The PDK used here is IHP SG13G2 with a modified .lib file: the timing, capacitance and power values were changed, while the .lef, .gds and wire RC files are unchanged. All results below are for the modified .lib, and differ from what the original PDK gives.

### config.mk
export PLATFORM = ihp-sg13g2
export DESIGN_NAME = mul_issue_ctrl_flat
export DESIGN_NICKNAME = d
export VERILOG_FILES = /design/src/rtl/mul_issue_ctrl_if.sv /design/src/rtl/mul_issue_ctrl.sv /design/src/flat_wrapper.sv
export SDC_FILE = /design/constraint.sdc
export NUM_CORES = 1
export LEC_CHECK = 0
export CAP_MARGIN = 20
export CORE_MARGIN = 20
export CORE_UTILIZATION = 61
export CTS_CLUSTER_SIZE = 5
export DETAILED_ROUTE_END_ITERATION = 8
export DONT_BUFFER_PORTS = 1
export HOLD_SLACK_MARGIN = 0.05
export LIB_FILES = /design/modified/sg13g2_stdcell_typ_1p20V_25C.lib
export PLACE_DENSITY = 0.81
export SLEW_MARGIN = 10
export SYNTH_ARGS = -nofsm -noshare
export SYNTH_HDL_FRONTEND = slang
export SYNTH_SLANG_ARGS = --single-unit
### constraint.sdc
create_clock -name clk -period 1.5 [get_ports clk]
set_input_delay 0.225 -clock clk [delete_from_list [all_inputs] [get_ports clk]]
set_output_delay 0.225 -clock clk [all_outputs]
set_load 0.02 [all_outputs]
### src/rtl/mul_issue_ctrl_if.sv
// Operand-issue and result-return handshake bundle for mul_issue_ctrl.
// slave is the controller's view, master the producer/consumer side.
interface mul_issue_ctrl_if #(
  parameter int TAG_W = 4
);
  logic             in_valid;
  logic             in_ready;
  logic [39:0]      in_a;
  logic [39:0]      in_b;
  logic [TAG_W-1:0] in_tag;
  logic             out_valid;
  logic             out_ready;
  logic [39:0]      out_c;
  logic [TAG_W-1:0] out_tag;

  modport slave (
    input  in_valid, in_a, in_b, in_tag, out_ready,
    output in_ready, out_valid, out_c, out_tag
  );

  modport master (
    output in_valid, in_a, in_b, in_tag, out_ready,
    input  in_ready, out_valid, out_c, out_tag
  );
endinterface

### src/rtl/mul_issue_ctrl.sv
// Issue/collect controller around a free-running MUL_LAT-stage limb multiplier.
// Credits (FIFO occupancy + in-flight) gate in_ready so captures can never overflow.
module mul_issue_ctrl #(
  parameter int MUL_LAT    = 2,
  parameter int FIFO_DEPTH = 4,
  parameter int TAG_W      = 4
) (
  input  logic       clk,
  input  logic       reset,
  mul_issue_ctrl_if.slave bus,
  output logic [7:0] mul_a0,
  output logic [7:0] mul_a1,
  output logic [7:0] mul_a2,
  output logic [7:0] mul_a3,
  output logic [7:0] mul_a4,
  output logic [7:0] mul_b0,
  output logic [7:0] mul_b1,
  output logic [7:0] mul_b2,
  output logic [7:0] mul_b3,
  output logic [7:0] mul_b4,
  input  logic [7:0] mul_c0,
  input  logic [7:0] mul_c1,
  input  logic [7:0] mul_c2,
  input  logic [7:0] mul_c3,
  input  logic [7:0] mul_c4,
  output logic       idle
);
  localparam int NUM_LANES = 5;
  localparam int VEC_W     = 8;
  localparam int AW        = $clog2(FIFO_DEPTH);
  localparam int CW        = AW + 1;
  localparam logic [CW-1:0] DEPTH_C = CW'(FIFO_DEPTH);

  typedef struct packed {
    logic [NUM_LANES-1:0][VEC_W-1:0] c;
    logic [TAG_W-1:0]                tag;
  } res_t;

  logic [NUM_LANES-1:0][VEC_W-1:0] op_a, op_b, prod;
  logic [MUL_LAT:0]                vld_pipe;
  logic [TAG_W-1:0]                tag_pipe [MUL_LAT+1];
  res_t                            mem [FIFO_DEPTH];
  res_t                            head;
  logic [AW-1:0]                   wr_ptr, rd_ptr;
  logic [CW-1:0]                   count, rsv, rsv_nxt;
  logic                            issue, push, pop, out_vld, in_ready_q;

  assign issue   = bus.in_valid & in_ready_q;
  assign push    = vld_pipe[MUL_LAT];
  assign out_vld = (count != '0);
  assign pop     = out_vld & bus.out_ready;
  assign prod    = {mul_c4, mul_c3, mul_c2, mul_c1, mul_c0};

  // operand registers hold between issues; the multiplier recomputes every cycle
  always_ff @(posedge clk) begin
    if (!reset) begin
      op_a <= '0;
      op_b <= '0;
    end else if (issue) begin
      op_a <= bus.in_a;
      op_b <= bus.in_b;
    end
  end

  assign mul_a0 = op_a[0];
  assign mul_a1 = op_a[1];
  assign mul_a2 = op_a[2];
  assign mul_a3 = op_a[3];
  assign mul_a4 = op_a[4];
  assign mul_b0 = op_b[0];
  assign mul_b1 = op_b[1];
  assign mul_b2 = op_b[2];
  assign mul_b3 = op_b[3];
  assign mul_b4 = op_b[4];

  // stage MUL_LAT lines up with the multiplier output of the matching issue
  always_ff @(posedge clk) begin
    if (!reset) begin
      vld_pipe <= '0;
      for (int i = 0; i <= MUL_LAT; i++) tag_pipe[i] <= '0;
    end else begin
      vld_pipe    <= {vld_pipe[MUL_LAT-1:0], issue};
      tag_pipe[0] <= issue ? bus.in_tag : '0;
      for (int i = 1; i <= MUL_LAT; i++) tag_pipe[i] <= tag_pipe[i-1];
    end
  end

  always_ff @(posedge clk) begin
    if (push) mem[wr_ptr] <= {prod, tag_pipe[MUL_LAT]};
  end

  always_ff @(posedge clk) begin
    if (!reset) begin
      wr_ptr <= '0;
      rd_ptr <= '0;
      count  <= '0;
    end else begin
      if (push) wr_ptr <= wr_ptr + AW'(1);
      if (pop)  rd_ptr <= rd_ptr + AW'(1);
      case ({push, pop})
        2'b10:   count <= count + CW'(1);
        2'b01:   count <= count - CW'(1);
        default: ;
      endcase
    end
  end

  always_comb begin
    rsv_nxt = rsv;
    case ({issue, pop})
      2'b10:   rsv_nxt = rsv + CW'(1);
      2'b01:   rsv_nxt = rsv - CW'(1);
      default: ;
    endcase
  end

  // in_ready looks at next credits so it is a flop with no path from out_ready
  always_ff @(posedge clk) begin
    if (!reset) begin
      rsv        <= '0;
      in_ready_q <= 1'b0;
    end else begin
      rsv        <= rsv_nxt;
      in_ready_q <= (rsv_nxt < DEPTH_C);
    end
  end

  assign head          = mem[rd_ptr];
  assign bus.in_ready  = in_ready_q;
  assign bus.out_valid = out_vld;
  assign bus.out_c     = out_vld ? head.c   : '0;
  assign bus.out_tag   = out_vld ? head.tag : '0;
  assign idle          = (rsv == '0);
endmodule

### src/flat_wrapper.sv
// flat-port wrapper written by rule: the top's interface ports become plain ports
module mul_issue_ctrl_flat 
#(
  parameter int MUL_LAT    = 2,
  parameter int FIFO_DEPTH = 4,
  parameter int TAG_W      = 4
)
  (clk, reset, mul_a0, mul_a1, mul_a2, mul_a3, mul_a4, mul_b0, mul_b1, mul_b2, mul_b3, mul_b4, mul_c0, mul_c1, mul_c2, mul_c3, mul_c4, idle, bus_in_valid, bus_in_a, bus_in_b, bus_in_tag, bus_out_ready, bus_in_ready, bus_out_valid, bus_out_c, bus_out_tag);
  mul_issue_ctrl_if #(.TAG_W(TAG_W)) bus_i ();
  input  logic clk;
  input  logic reset;
  output logic [7:0] mul_a0;
  output logic [7:0] mul_a1;
  output logic [7:0] mul_a2;
  output logic [7:0] mul_a3;
  output logic [7:0] mul_a4;
  output logic [7:0] mul_b0;
  output logic [7:0] mul_b1;
  output logic [7:0] mul_b2;
  output logic [7:0] mul_b3;
  output logic [7:0] mul_b4;
  input  logic [7:0] mul_c0;
  input  logic [7:0] mul_c1;
  input  logic [7:0] mul_c2;
  input  logic [7:0] mul_c3;
  input  logic [7:0] mul_c4;
  output logic idle;
  input wire logic [$bits(bus_i.in_valid)-1:0] bus_in_valid;
  input wire logic [$bits(bus_i.in_a)-1:0] bus_in_a;
  input wire logic [$bits(bus_i.in_b)-1:0] bus_in_b;
  input wire logic [$bits(bus_i.in_tag)-1:0] bus_in_tag;
  input wire logic [$bits(bus_i.out_ready)-1:0] bus_out_ready;
  output wire logic [$bits(bus_i.in_ready)-1:0] bus_in_ready;
  output wire logic [$bits(bus_i.out_valid)-1:0] bus_out_valid;
  output wire logic [$bits(bus_i.out_c)-1:0] bus_out_c;
  output wire logic [$bits(bus_i.out_tag)-1:0] bus_out_tag;
  assign bus_i.in_valid = bus_in_valid;
  assign bus_i.in_a = bus_in_a;
  assign bus_i.in_b = bus_in_b;
  assign bus_i.in_tag = bus_in_tag;
  assign bus_i.out_ready = bus_out_ready;
  assign bus_in_ready = bus_i.in_ready;
  assign bus_out_valid = bus_i.out_valid;
  assign bus_out_c = bus_i.out_c;
  assign bus_out_tag = bus_i.out_tag;
  mul_issue_ctrl #(.MUL_LAT(MUL_LAT), .FIFO_DEPTH(FIFO_DEPTH), .TAG_W(TAG_W)) u_core (.clk(clk), .reset(reset), .bus(bus_i), .mul_a0(mul_a0), .mul_a1(mul_a1), .mul_a2(mul_a2), .mul_a3(mul_a3), .mul_a4(mul_a4), .mul_b0(mul_b0), .mul_b1(mul_b1), .mul_b2(mul_b2), .mul_b3(mul_b3), .mul_b4(mul_b4), .mul_c0(mul_c0), .mul_c1(mul_c1), .mul_c2(mul_c2), .mul_c3(mul_c3), .mul_c4(mul_c4), .idle(idle));
endmodule
### ihp-sg13g2_excerpts/config.mk
# From ihp-sg13g2/config.mk (excerpt)
# The design's config.mk overrides what is set with ?=.
export DONT_USE_CELLS += \
sg13g2_lgcp_1 \
sg13g2_sighold \
sg13g2_slgcp_1 \
sg13g2_dfrbp_2
export IO_PLACER_V ?= Metal2
export IO_PLACER_H ?= Metal3
export MIN_ROUTING_LAYER    ?= Metal2
export MAX_ROUTING_LAYER    ?= Metal5
### ihp-sg13g2_excerpts/tech.lef
# From ihp-sg13g2/lef/sg13g2_tech.lef (excerpt)
LAYER Metal1
  TYPE ROUTING ;
  DIRECTION HORIZONTAL ;
  PITCH 0.42 ;
  WIDTH 0.16 ;
END Metal1
LAYER Metal2
  TYPE ROUTING ;
  DIRECTION VERTICAL ;
  PITCH 0.48 ;
  WIDTH 0.20 ;
END Metal2
LAYER Metal3
  TYPE ROUTING ;
  DIRECTION HORIZONTAL ;
  PITCH 0.42 ;
  WIDTH 0.20 ;
END Metal3
LAYER Metal4
  TYPE ROUTING ;
  DIRECTION VERTICAL ;
  PITCH 0.48 ;
  WIDTH 0.20 ;
END Metal4
LAYER Metal5
  TYPE ROUTING ;
  DIRECTION HORIZONTAL ;
  PITCH 0.42 ;
  WIDTH 0.20 ;
END Metal5
# From ihp-sg13g2/lef/sg13g2_stdcell.lef (excerpt)
SITE CoreSite
  CLASS CORE ;
  SIZE 0.48 BY 3.78 ;
END CoreSite
### ihp-sg13g2_excerpts/setRC.tcl
# From ihp-sg13g2/setRC.tcl (excerpt)
# kohm/um and pF/um, for estimates until the routed wires are extracted.
set_layer_rc -layer Metal2 -resistance 2.53519E-03 -capacitance 1.69121E-04
set_layer_rc -layer Metal3 -resistance 1.54329E-03 -capacitance 1.82832E-04
set_layer_rc -layer Metal4 -resistance 6.31424E-04 -capacitance 1.66454E-04
set_layer_rc -layer Metal5 -resistance 6.84051E-04 -capacitance 8.57431E-05
set_wire_rc -signal -resistance 2.07259E-03 -capacitance 1.73072E-04
set_wire_rc -clock -resistance 2.48603E-03 -capacitance 1.44812E-04
### ihp-sg13g2_excerpts/modified/cells.lib
/* modified .lib: these are not the original PDK's values */
/* Excerpt of the modified library that the flow read. Cells: for some kinds of gate, the type with
   the most total area after synthesis of the first run. It also covers part of the worst setup path
   after synthesis of the first run. Delay tables are given for some arcs of that path, cut to the
   rows and columns near its slews and loads. Where several tables fit an arc's edges, the slowest
   sets its delay; tables that set no delay on this path are left out. Further tables are examples,
   with their first few index points only. Other cells, attributes and tables are omitted. */
/* /design/modified/sg13g2_stdcell_typ_1p20V_25C.lib (modified) */
library (sg13g2_stdcell_typ_1p20V_25C) {
  delay_model : table_lookup;
  capacitive_load_unit (1,pf);
  leakage_power_unit : "1pW";
  time_unit : "1ns";
  voltage_unit : "1V";
  nom_voltage : 1.2;
  power_lut_template (POWER_7x7ds1) {
    variable_1 : input_transition_time;
    variable_2 : total_output_net_capacitance;
  }
  lu_table_template (TIMING_DELAY_7x7ds1) {
    variable_1 : input_net_transition;
    variable_2 : total_output_net_capacitance;
  }
  power_lut_template (passive_POWER_7x1ds1) {
    variable_1 : input_transition_time;
  }
  cell (sg13g2_a21oi_1) {
    area : 9.072;
    cell_leakage_power : 112.187;
    pin (Y) {
      direction : "output";
      function : "!((A1*A2)+B1)";
      timing () {
        related_pin : "A1";
        timing_sense : negative_unate;
        timing_type : combinational;
        cell_rise (TIMING_DELAY_7x7ds1) {
          index_1 ("0.0186, 0.0966");
          index_2 ("0.001, 0.0234");
          values ( \
            "0.0426883, 0.16262", \
            "0.0661095, 0.192157" \
          );
        }
      }
    }
    pin (A1) {
      direction : "input";
      capacitance : 0.002381;
    }
    pin (A2) {
      direction : "input";
      capacitance : 0.0024091;
    }
    pin (B1) {
      direction : "input";
      capacitance : 0.00227385;
    }
  }
  cell (sg13g2_and2_1) {
    area : 9.072;
    cell_leakage_power : 159.628;
    pin (X) {
      direction : "output";
      function : "(A*B)";
    }
    pin (A) {
      direction : "input";
      capacitance : 0.00246628;
    }
    pin (B) {
      direction : "input";
      capacitance : 0.00246004;
    }
  }
  cell (sg13g2_and2_2) {
    area : 10.8864;
    pin (X) {
      direction : "output";
      function : "(A*B)";
      timing () {
        related_pin : "B";
        timing_sense : positive_unate;
        timing_type : combinational;
        cell_fall (TIMING_DELAY_7x7ds1) {
          index_1 ("0.0186, 0.0966, 0.174");
          index_2 ("0.001, 0.0468");
          values ( \
            "0.0655574, 0.12247", \
            "0.100448, 0.158125", \
            "0.125162, 0.184627" \
          );
        }
      }
    }
    pin (A) {
      direction : "input";
      capacitance : 0.00246248;
    }
    pin (B) {
      direction : "input";
      capacitance : 0.00247662;
    }
  }
  cell (sg13g2_buf_4) {
    area : 14.5152;
    cell_leakage_power : 367.716;
    pin (X) {
      direction : "output";
      function : "A";
    }
    pin (A) {
      direction : "input";
      capacitance : 0.00285066;
    }
  }
  cell (sg13g2_buf_8) {
    area : 23.5872;
    pin (X) {
      direction : "output";
      function : "A";
      timing () {
        related_pin : "A";
        timing_sense : positive_unate;
        timing_type : combinational;
        cell_fall (TIMING_DELAY_7x7ds1) {
          index_1 ("0.0186, 0.0966, 0.174");
          index_2 ("0.001, 0.1872");
          values ( \
            "0.0863659, 0.17616", \
            "0.137271, 0.228723", \
            "0.171164, 0.26558" \
          );
        }
      }
    }
    pin (A) {
      direction : "input";
      capacitance : 0.00659565;
    }
  }
  cell (sg13g2_dfrbpq_1) {
    area : 48.9888;
    cell_leakage_power : 765.774;
    pin (Q) {
      direction : "output";
      function : "IQ";
      timing () {
        related_pin : "CLK";
        timing_sense : non_unate;
        timing_type : rising_edge;
        cell_fall (TIMING_DELAY_7x7ds1) {
          index_1 ("0.0186, 0.0966");
          index_2 ("0.001, 0.0234");
          values ( \
            "0.22217, 0.30113", \
            "0.276327, 0.355468" \
          );
        }
      }
    }
    pin (CLK) {
      direction : "input";
      capacitance : 0.0025758;
      internal_power () {
        rise_power (passive_POWER_7x1ds1) {
          index_1 ("0.0186, 0.0966, 0.174");
          values ( \
            "0.00695948, 0.00671611, 0.00673275" \
          );
        }
      }
    }
    pin (D) {
      direction : "input";
      capacitance : 0.00132025;
    }
    pin (RESET_B) {
      direction : "input";
      capacitance : 0.00473059;
    }
    ff (IQ,IQN) {
      clear : "RESET_B'";
      clocked_on : "CLK";
      next_state : "D";
    }
  }
  cell (sg13g2_inv_1) {
    area : 5.4432;
    cell_leakage_power : 59.223;
    pin (Y) {
      direction : "output";
      function : "!(A)";
      timing () {
        related_pin : "A";
        timing_sense : negative_unate;
        timing_type : combinational;
        cell_rise (TIMING_DELAY_7x7ds1) {
          index_1 ("0.0186, 0.0966, 0.174");
          index_2 ("0.001, 0.0234");
          values ( \
            "0.0285849, 0.118007", \
            "0.0553684, 0.177057", \
            "0.0687484, 0.223832" \
          );
        }
      }
    }
    pin (A) {
      direction : "input";
      capacitance : 0.00220794;
    }
  }
  cell (sg13g2_mux2_1) {
    area : 18.144;
    cell_leakage_power : 472.971;
    pin (X) {
      direction : "output";
      function : "(!S*A0)+(S*A1)";
      timing () {
        related_pin : "S";
        timing_sense : negative_unate;
        timing_type : combinational;
        when : "(A0 * !A1)";
        cell_fall (TIMING_DELAY_7x7ds1) {
          index_1 ("0.0966, 0.174, 0.3294");
          index_2 ("0.001, 0.0234");
          values ( \
            "0.21327, 0.295116", \
            "0.23965, 0.32135", \
            "0.27749, 0.359306" \
          );
        }
      }
      internal_power () {
        related_pin : "S";
        rise_power (POWER_7x7ds1) {
          index_1 ("0.0186, 0.0966");
          index_2 ("0.001, 0.0234, 0.039");
          values ( \
            "0.00444762, 0.00463411, 0.00464759", \
            "0.00440286, 0.0045799, 0.00460851" \
          );
        }
      }
    }
    pin (A0) {
      direction : "input";
      capacitance : 0.00289177;
    }
    pin (A1) {
      direction : "input";
      capacitance : 0.00299999;
    }
    pin (S) {
      direction : "input";
      capacitance : 0.00525232;
    }
  }
  cell (sg13g2_nand2_1) {
    area : 7.2576;
    cell_leakage_power : 117.806;
    pin (Y) {
      direction : "output";
      function : "!(A*B)";
      timing () {
        related_pin : "A";
        timing_sense : negative_unate;
        timing_type : combinational;
        cell_rise (TIMING_DELAY_7x7ds1) {
          index_1 ("0.0186, 0.0966, 0.174");
          index_2 ("0.001, 0.0234");
          values ( \
            "0.0190831, 0.0729627", \
            "0.0367127, 0.108791", \
            "0.0455106, 0.137179" \
          );
        }
      }
      internal_power () {
        related_pin : "B";
        rise_power (POWER_7x7ds1) {
          index_1 ("0.0186, 0.0966, 0.174");
          index_2 ("0.001, 0.0234");
          values ( \
            "0.00143861, 0.00154742", \
            "0.00132611, 0.00144703", \
            "0.0014119, 0.00140155" \
          );
        }
      }
    }
    pin (A) {
      direction : "input";
      capacitance : 0.0024819;
    }
    pin (B) {
      direction : "input";
      capacitance : 0.00256118;
    }
  }
  cell (sg13g2_nor2_1) {
    area : 7.2576;
    cell_leakage_power : 105.313;
    pin (Y) {
      direction : "output";
      function : "!(A+B)";
      timing () {
        related_pin : "A";
        timing_sense : negative_unate;
        timing_type : combinational;
        cell_rise (TIMING_DELAY_7x7ds1) {
          index_1 ("0.0186, 0.0966, 0.174");
          index_2 ("0.001, 0.0234, 0.039");
          values ( \
            "0.0494985, 0.204042, 0.309981", \
            "0.0774205, 0.240767, 0.347063", \
            "0.0925922, 0.272811, 0.380463" \
          );
        }
      }
    }
    pin (A) {
      direction : "input";
      capacitance : 0.00243254;
    }
    pin (B) {
      direction : "input";
      capacitance : 0.00233525;
    }
  }
  cell (sg13g2_o21ai_1) {
    area : 9.072;
    cell_leakage_power : 112.71;
    pin (Y) {
      direction : "output";
      function : "!((A1+A2)*B1)";
      timing () {
        related_pin : "A1";
        timing_sense : negative_unate;
        timing_type : combinational;
        cell_rise (TIMING_DELAY_7x7ds1) {
          index_1 ("0.0186, 0.0966, 0.174");
          index_2 ("0.001, 0.0234");
          values ( \
            "0.102267, 0.342149", \
            "0.145883, 0.391729", \
            "0.174243, 0.43416" \
          );
        }
      }
    }
    pin (A1) {
      direction : "input";
      capacitance : 0.00246123;
    }
    pin (A2) {
      direction : "input";
      capacitance : 0.00243864;
    }
    pin (B1) {
      direction : "input";
      capacitance : 0.00234303;
    }
  }
  cell (sg13g2_or3_1) {
    area : 12.7008;
    cell_leakage_power : 164.596;
    pin (X) {
      direction : "output";
      function : "(A+B+C)";
      timing () {
        related_pin : "A";
        timing_sense : positive_unate;
        timing_type : combinational;
        cell_fall (TIMING_DELAY_7x7ds1) {
          index_1 ("0.0186, 0.0966, 0.174");
          index_2 ("0.001, 0.0234");
          values ( \
            "0.134295, 0.209988", \
            "0.161573, 0.237423", \
            "0.180615, 0.25766" \
          );
        }
      }
    }
    pin (A) {
      direction : "input";
      capacitance : 0.00282771;
    }
    pin (B) {
      direction : "input";
      capacitance : 0.00275512;
    }
    pin (C) {
      direction : "input";
      capacitance : 0.00261936;
    }
  }
  cell (sg13g2_tiehi) {
    area : 7.2576;
    cell_leakage_power : 85.9378;
    pin (L_HI) {
      direction : "output";
      function : "1";
    }
  }
  cell (sg13g2_xnor2_1) {
    area : 14.5152;
    cell_leakage_power : 334.999;
    pin (Y) {
      direction : "output";
      function : "!(A^B)";
      timing () {
        related_pin : "A";
        timing_sense : non_unate;
        timing_type : combinational;
        cell_rise (TIMING_DELAY_7x7ds1) {
          index_1 ("0.0186, 0.0966, 0.174");
          index_2 ("0.001, 0.0234, 0.039");
          values ( \
            "0.0805062, 0.275894, 0.408994", \
            "0.121268, 0.323503, 0.457141", \
            "0.14659, 0.364623, 0.499416" \
          );
        }
      }
    }
    pin (A) {
      direction : "input";
      capacitance : 0.00410391;
    }
    pin (B) {
      direction : "input";
      capacitance : 0.00371447;
    }
  }
}
# results with the modified .lib
## Cells and area after synthesis of the first run, for the excerpt's cell types

Cells by type:

| cell type | number | total area (um^2) |
|---|---|---|
| dfrbpq_1 | 284 | 13,912.8 |
| mux2_1 | 178 | 3,229.6 |
| nand2_1 | 164 | 1,190.2 |
| a21oi_1 | 85 | 771.1 |
| and2_1 | 61 | 553.4 |
| buf_4 | 18 | 261.3 |
| buf_8 | 11 | 259.5 |
| nor2_1 | 12 | 87.1 |
| xnor2_1 | 6 | 87.1 |
| inv_1 | 4 | 21.8 |
| o21ai_1 | 2 | 18.1 |
| or3_1 | 1 | 12.7 |
| and2_2 | 1 | 10.9 |
| tiehi | 1 | 7.3 |
| other types (14) | 109 | 2,242.6 |
| all cells | 937 | 22,665.4 |

## Slew, load and delay along the worst setup path after synthesis of the first run

OpenSTA, ideal clock, no wires.

| launch | value |
|---|---|
| path type | reg-to-reg |
| launch clock arrival | 0.0000 ns |

Arcs:

| cell type | pins | edge in and out | input transition (ns) | output load (pF) | arc delay (ns) | arrival at the output (ns) |
|---|---|---|---|---|---|---|
| dfrbpq_1 | CLK->Q | rise->fall | 0.0000 | 0.0065 | 0.2286 | 0.2286 |
| buf_8 | A->X | fall->fall | 0.0435 | 0.0123 | 0.1081 | 0.3367 |
| or3_1 | A->X | fall->fall | 0.0290 | 0.0065 | 0.1565 | 0.4932 |
| buf_8 | A->X | fall->fall | 0.0452 | 0.0148 | 0.1104 | 0.6036 |
| and2_2 | B->X | fall->fall | 0.0303 | 0.0061 | 0.0771 | 0.6807 |
| o21ai_1 | A1->Y | fall->rise | 0.0246 | 0.0106 | 0.2086 | 0.8894 |
| mux2_1 | S->X | rise->fall | 0.2167 | 0.0013 | 0.2513 | 1.1406 |

| end of the path | value |
|---|---|
| arrival | 1.1406 ns |
| data required time | 1.3207 ns |
| path slack | 0.1801 ns |

# results with the modified .lib
==> run_results.csv, run 1 <==
group,metric,value,unit
final_layout,fin_cells,1497,
final_layout,fin_nets,1619,
clock_tree,clock_latency,0.50,ns
sta,timing.fmax,553,MHz
synth,ys_ff_latch,284,
global_routing,grt_max_degree,17,
sta,hold_viol,0,
global_routing,grt_pass1_vias,9647,
floorplan,die_w,233,um
place,dpl_cell_area,24800,um2
clock_tree,cts_max_path_buffers,3,
routing,num_vias,9267,
synth,syn_inst,937,
critical_path,critPathKind,"flop to output port",
sta,fin_crit_sh,1.20,
routing,final_antenna_net_count,0,
routing,routed_via_density,6.19,
floorplan,initial_core_util,0.623,
critical_path,cp_slowest_stage_delay,0.33,ns
sta,worstMarginPinSlew,0.400,ns
place,hpwl,32000,um
critical_path,cp.required,1.27,ns
routing,drtIter0Drc,833,
pwr,power_switching_share,0.213,
critical_path,cp.arrival,1.58,ns
routing,drc,0,
pwr,power_leakage,908,nW
synth,synth_area,22700,um2
global_routing,grt_overflow,0,
sta,drv_fanout,1,
critical_path,crit_slowest_cell,"mux4_1",
critical_path,critical-path-top-delay-family,"multiplexers",
place,gp_congestion,0.634,
synth,yosysWarnings,2,
worst_hold_path,hp-class,"primary input to flop",
pwr,ir_drop,0.00829,V
floorplan,num_rows,50,
place,placedCellCount,1271,
sta,fin_ws,-0.307,ns
critical_path,start_kind,"flop",
final_layout,fillers,897,
sta,grt_setup_unrepaired,"yes",
global_routing,antenna_found_initial,0,
clock_tree,clock_tree.root_cell,"buf_8",
run_status,status,"complete, but fails checks",
pwr,p_seq_frac,0.442,
sta,whs,0.128,ns
synth,synth_cell_types,28,
final_layout,synthToLayoutAreaGrowth,39.9,%
pwr,p_int,12.8,mW
clock_tree,path_clk_slew,0.03,ns
floorplan,die_y,233,um
critical_path,critPathBufInv,2,
global_routing,grt_use_total,0.131,
synth,ys.flop_type,"dfrbpq_1",
run_status,violations,"max-fanout violations, negative setup slack",
clock_tree,cts_tree,"done",
critical_path,end_kind,"output port",
sta,setup_viol,45,
pwr,comb_power_share,0.065,
floorplan,n_tap_cell,0,
pwr,total_power,16.2,mW
global_routing,grt_pass1_wl,80100,um
clock_tree,htreeDepth,4,
floorplan,die-area,54200,um2
worst_hold_path,min-delay-start,"bus_out_ready",
pwr,power_density,512,nW/um2
critical_path,crit_fanout,6,
final_layout,final_util,0.872,
synth,seq_area_frac_synth,0.614,
pwr,net-switching-power,3.46,mW
final_layout,drive_gt1_frac,0.130,
final_layout,stdcell_area,31700,um2
sta,tns,-10.25,ns
routing,drt_wl_total,55100,um
clock_tree,cts_buffers,74,
floorplan,core,36400,um2
final_layout,diodes,0,
place,dp_slack,0.00673,ns
sta,finClkSkew,0.00951,ns
critical_path,r2r-start,"u_core.wr_ptr[0]",
place,port_buffers,0,
critical_path,cp_common_cell,"buf_16",
routing,dr.pass1.iters,4,
floorplan,pin_count,255,
clock_tree,cts_sinks,284,
routing,wl_per_cell,36.8,um
critical_path,crit_chain,"buf_16, buf_16, mux4_1, and2_2",
synth,synth_area_per_cell,24.2,um2
sta,slew_headroom,0.841,
critical_path,rrSetupSlack,0.03,ns
sta,drv_slew,0,
pwr,clock_power_share,0.493,
run,cap_violations,0,
sta,period_needed,1.81,ns
placed cells by master (no fill, tap or decap):
master         instances
nor2_1                12
dfrbpq_2               2
nand2_1              164
buf_1                 77
xor2_1                 2
nand4_1                2
a21o_1                 1
tiehi                284
a21oi_1               85
buf_16                95
nand3_1                4
and3_1                 1
inv_1                  4
buf_4                  7
dlygate4sd3_1        128
and2_1                17
mux4_1                44
a22oi_1                1
nor4_1                 1
xnor2_1                6
nand3b_1               1
or3_1                  1
and4_1                 1
dfrbpq_1             282
nor3_2                 2
buf_2                 22
nor2b_1                3
and2_2                45
buf_8                 21
nor3_1                 2
o21ai_1                2
mux2_1               178
logic make-up (layout without fill, tap and decap cells):
kind of cell	after synthesis	count (layout)	share of synthesized area
buffers and inverters	77	354	0.0390
flip-flops	284	284	0.614
multiplexers	222	222	0.216
AO/OA/AOI/OAI	89	89	0.0359
other	1	284	0.000320
AND/OR/NAND/NOR	256	256	0.0894
XOR/XNOR	8	8	0.00512
area by class of cell:
class                           instances  area, um2  share of cell area
Inverter                                4       21.8            0.000687
Sequential cell                       284      13900               0.439
Clock buffer                           82       3670               0.116
Timing Repair Buffer                  268       4090               0.129
Tie cell                              284       2060              0.0650
Multi-Input combinational cell        575       7960               0.251
timing repair:
action / CTS / global route
pin swaps: 21 / 22
endpoints found under the setup margin: 56 / 121
endpoints found under the hold margin: 265 / 0
hold buffers: 128 / 0
setup buffers: 5 / 9
gates resized for setup: 116 / 39
worst min-delay path: cells and delay by family:
family,cells,cell delay [ns]
AO/OA/AOI/OAI,1,0.13
multiplexers,1,0.19
AND/OR/NAND/NOR,1,0.02
synthesized netlist by cell type, types with 6 or more instances:
library cell / instances / area [um2]
dfrbpq_1: 284 / 13900
buf_2: 12 / 109
mux4_1: 44 / 1680
buf_1: 32 / 232
nand2_1: 164 / 1190
buf_4: 18 / 261
and2_1: 61 / 553
nor2_1: 12 / 87.1
mux2_1: 178 / 3230
a21oi_1: 85 / 771
xnor2_1: 6 / 87.1
buf_8: 11 / 259
registers in the layout, indices dropped and copies added (netlist names), 3 cells and up, named ones only:
| name | count |
|---|---|
| u_core.vld_pipe | 3 |
| u_core.mul_b4 | 8 |
| u_core.tag_pipe | 12 |
| u_core.mul_b2 | 8 |
| u_core.mem | 176 |
| u_core.count | 3 |
| u_core.mul_b1 | 8 |
| u_core.rsv | 3 |
| u_core.mul_a3 | 8 |
| u_core.mul_a1 | 8 |
| u_core.mul_a4 | 8 |
| u_core.mul_b0 | 8 |
| u_core.mul_a2 | 8 |
| u_core.mul_a0 | 8 |
| u_core.mul_b3 | 8 |
worst paths after layout:
kind / end / cells past startpoint
worst max-delay path: bus_out_c[7] / 4
worst min-delay path: u_core.bus.in_ready / 3
worst max register to register: u_core.mem[1][19] / 5
worst min register to register: u_core.vld_pipe[1] / 1
layer usage:
layer   up-vias  global-route usage  routed length (um)
Metal4        8             0.00539                2930
Metal3      416               0.191               22700
Metal1     4368                   -                   -
Metal5        -            0.000637                 100
Metal2     4475               0.344               29300
power by group through the flow:
stage	clock network, mW	logic, mW	registers (mW)
floorplan	0	0.545	7.07
global placement	0	0.647	7.17
detailed placement	0	0.672	7.18
CTS	7.97	0.931	7.14
global route	8.36	1.15	7.20
finish	8.00	1.06	7.17
Power figures use the tool's default switching activity.
==> inputs of run 2 (changes only) <==
- PLACE_DENSITY: 0.81 -> 0.87
# results with the modified .lib
==> run 2 against run 1 <==
Against the previous run:
- the run still ends with max-fanout violations, negative setup slack unresolved
- worst setup slack improved by 0.013 ns
- worst hold slack got worse by 0.015 ns
- fmax rose by 0.75%
- non-clock buffer count rose by 15
- sequential share of layout area barely moved
- largest power group unchanged
==> run_results.csv, run 2 (synthesis gave the netlist of run 1 again) <==
group,metric,value,unit
critical_path,crit_fanout,6,
final_layout,fin_nets,1634,
global_routing,antenna_found_initial,0,
pwr,total_power,16.3,mW
final_layout,layout_commonest_cell,"tiehi",
routing,drc,0,
pwr,ir_drop,0.00937,V
global_routing,grt_pass1_vias,9818,
worst_hold_path,hp-class,"primary input to flop",
sta,tns,-10.81,ns
clock_tree,clock_tree.root_cell,"buf_8",
floorplan,core,36400,um2
place,gp_congestion,0.638,
critical_path,critPathKind,"flop to output port",
place,port_buffers,0,
floorplan,n_tap_cell,0,
sta,fin_crit_sh,1.20,
clock_tree,clock_latency,0.50,ns
floorplan,die_w,233,um
global_routing,grt_pass1_wl,82900,um
run,cap_violations,0,
final_layout,synthToLayoutAreaGrowth,39.8,%
critical_path,cp_slowest_stage_delay,0.34,ns
global_routing,grt_overflow,0,
final_layout,stdcell_area,31700,um2
routing,drt_wl_total,57300,um
final_layout,largest_reg_flops,176,
routing,final_antenna_net_count,0,
final_layout,drive_gt1_frac,0.126,
final_layout,largest-register,"u_core.mem",
sta,slew_headroom,0.887,
run_status,violations,"max-fanout violations, negative setup slack",
sta,drv_slew,0,
clock_tree,cts_tree,"done",
critical_path,end_kind,"output port",
sta,whs,0.113,ns
sta,worstMarginPinSlew,0.284,ns
floorplan,die-area,54200,um2
sta,hold_viol,0,
pwr,power_leakage,898,nW
sta,drv_fanout,1,
global_routing,grt_max_degree,17,
routing,routed_via_density,6.29,
routing,wl_per_cell,37.9,um
routing,dr.pass1.iters,5,
clock_tree,cts_buffers,74,
sta,grt_setup_unrepaired,"yes",
critical_path,crit_slowest_cell,"dfrbpq_2",
sta,finClkSkew,0.00938,ns
global_routing,grt_use_total,0.137,
place,hpwl,32400,um
sta,setup_viol,45,
critical_path,crit_chain,"buf_8, buf_8, mux4_1, and2_1",
place,dpl_cell_area,24900,um2
run_status,status,"complete, but fails checks",
floorplan,num_rows,50,
critical_path,cp.arrival,1.57,ns
floorplan,pin_count,255,
final_layout,final_cell_mix,"tiehi, dfrbpq_1, mux2_1",
clock_tree,path_clk_slew,0.03,ns
critical_path,start_kind,"flop",
floorplan,die_y,233,um
final_layout,top_regs,"u_core.mem x176, u_core.tag_pipe x12",
sta,timing.fmax,558,MHz
routing,num_vias,9508,
clock_tree,cts_sinks,284,
critical_path,cp.required,1.27,ns
clock_tree,cts_max_path_buffers,3,
sta,period_needed,1.79,ns
final_layout,diodes,0,
routing,drtIter0Drc,737,
critical_path,cp_common_cell,"buf_8",
sta,fin_ws,-0.294,ns
clock_tree,htreeDepth,4,
floorplan,initial_core_util,0.623,
pwr,power_density,514,nW/um2
run 2: cell count changes in the layout (fill, tap and decap cells not counted), sizes merged:
cell	before	now
buf	222	236
dlygate4sd3	128	129
run 2: worst paths after layout:
path / to / slack, ns / cells after the start / start
worst min-delay path: u_core.mul_b3[7] / 0.11 / 3 / bus_in_valid
worst min register to register: u_core.vld_pipe[2] / 0.34 / 1 / u_core.vld_pipe[1]
worst max register to register: u_core.mul_b2[4] / 0.02 / 5 / u_core.bus.in_ready
worst max-delay path: bus_out_c[30] / -0.29 / 4 / flop
run 2: power breakdown:
part / internal [mW] / total [mW] / switching, mW
combinational: 0.477 / 1.06 / 0.583
clock: 5.45 / 8.08 / 2.63
sequential: 6.84 / 7.16 / 0.321
total: 12.8 / 16.3 / 3.54
run 2: worst max-delay path: cells and delay by family (launching register included):
family / cells / cell delay [ns]
simple gates: 1 / 0.13
flops: 1 / 0.34
buf+inv: 2 / 0.32
mux: 1 / 0.28
run 2: final cells by class:
class | instances | area (um2)
Clock buffer | 82 | 3670
Fill cell | 909 | 4690
Inverter | 4 | 23.6
Multi-Input combinational cell | 575 | 7920
Sequential cell | 284 | 13900
Tie cell | 284 | 2060
Timing Repair Buffer | 283 | 4100
run 2: timing repair:
| action | in CTS | in global routing |
|---|---|---|
| pin swaps | 5 | 4 |
| setup endpoints to repair | 111 | 188 |
| setup buffers | 7 | 18 |
| endpoints found under the hold margin | 265 | 0 |
| gates cloned | 0 | 0 |
| resized for setup | 105 | 23 |
| hold buffers | 129 | 0 |
run 2: metal layers:
layer	wire, um	track usage
Metal5	295	0.00166
Metal2	30500	0.360
Metal4	4200	0.0191
Metal3	22400	0.188
run 2: per-stage QoR:
stage / cells / setup slack, ns / utilization
after detailed placement: 1274 / -0.143 / 0.684
final: 1512 / -0.294 / 0.871
after floorplan: 1220 / 0.180 / -
after global routing: 1512 / -0.408 / 0.871
after global placement: 1274 / -0.116 / 0.684
after CTS: 1492 / -0.339 / 0.864
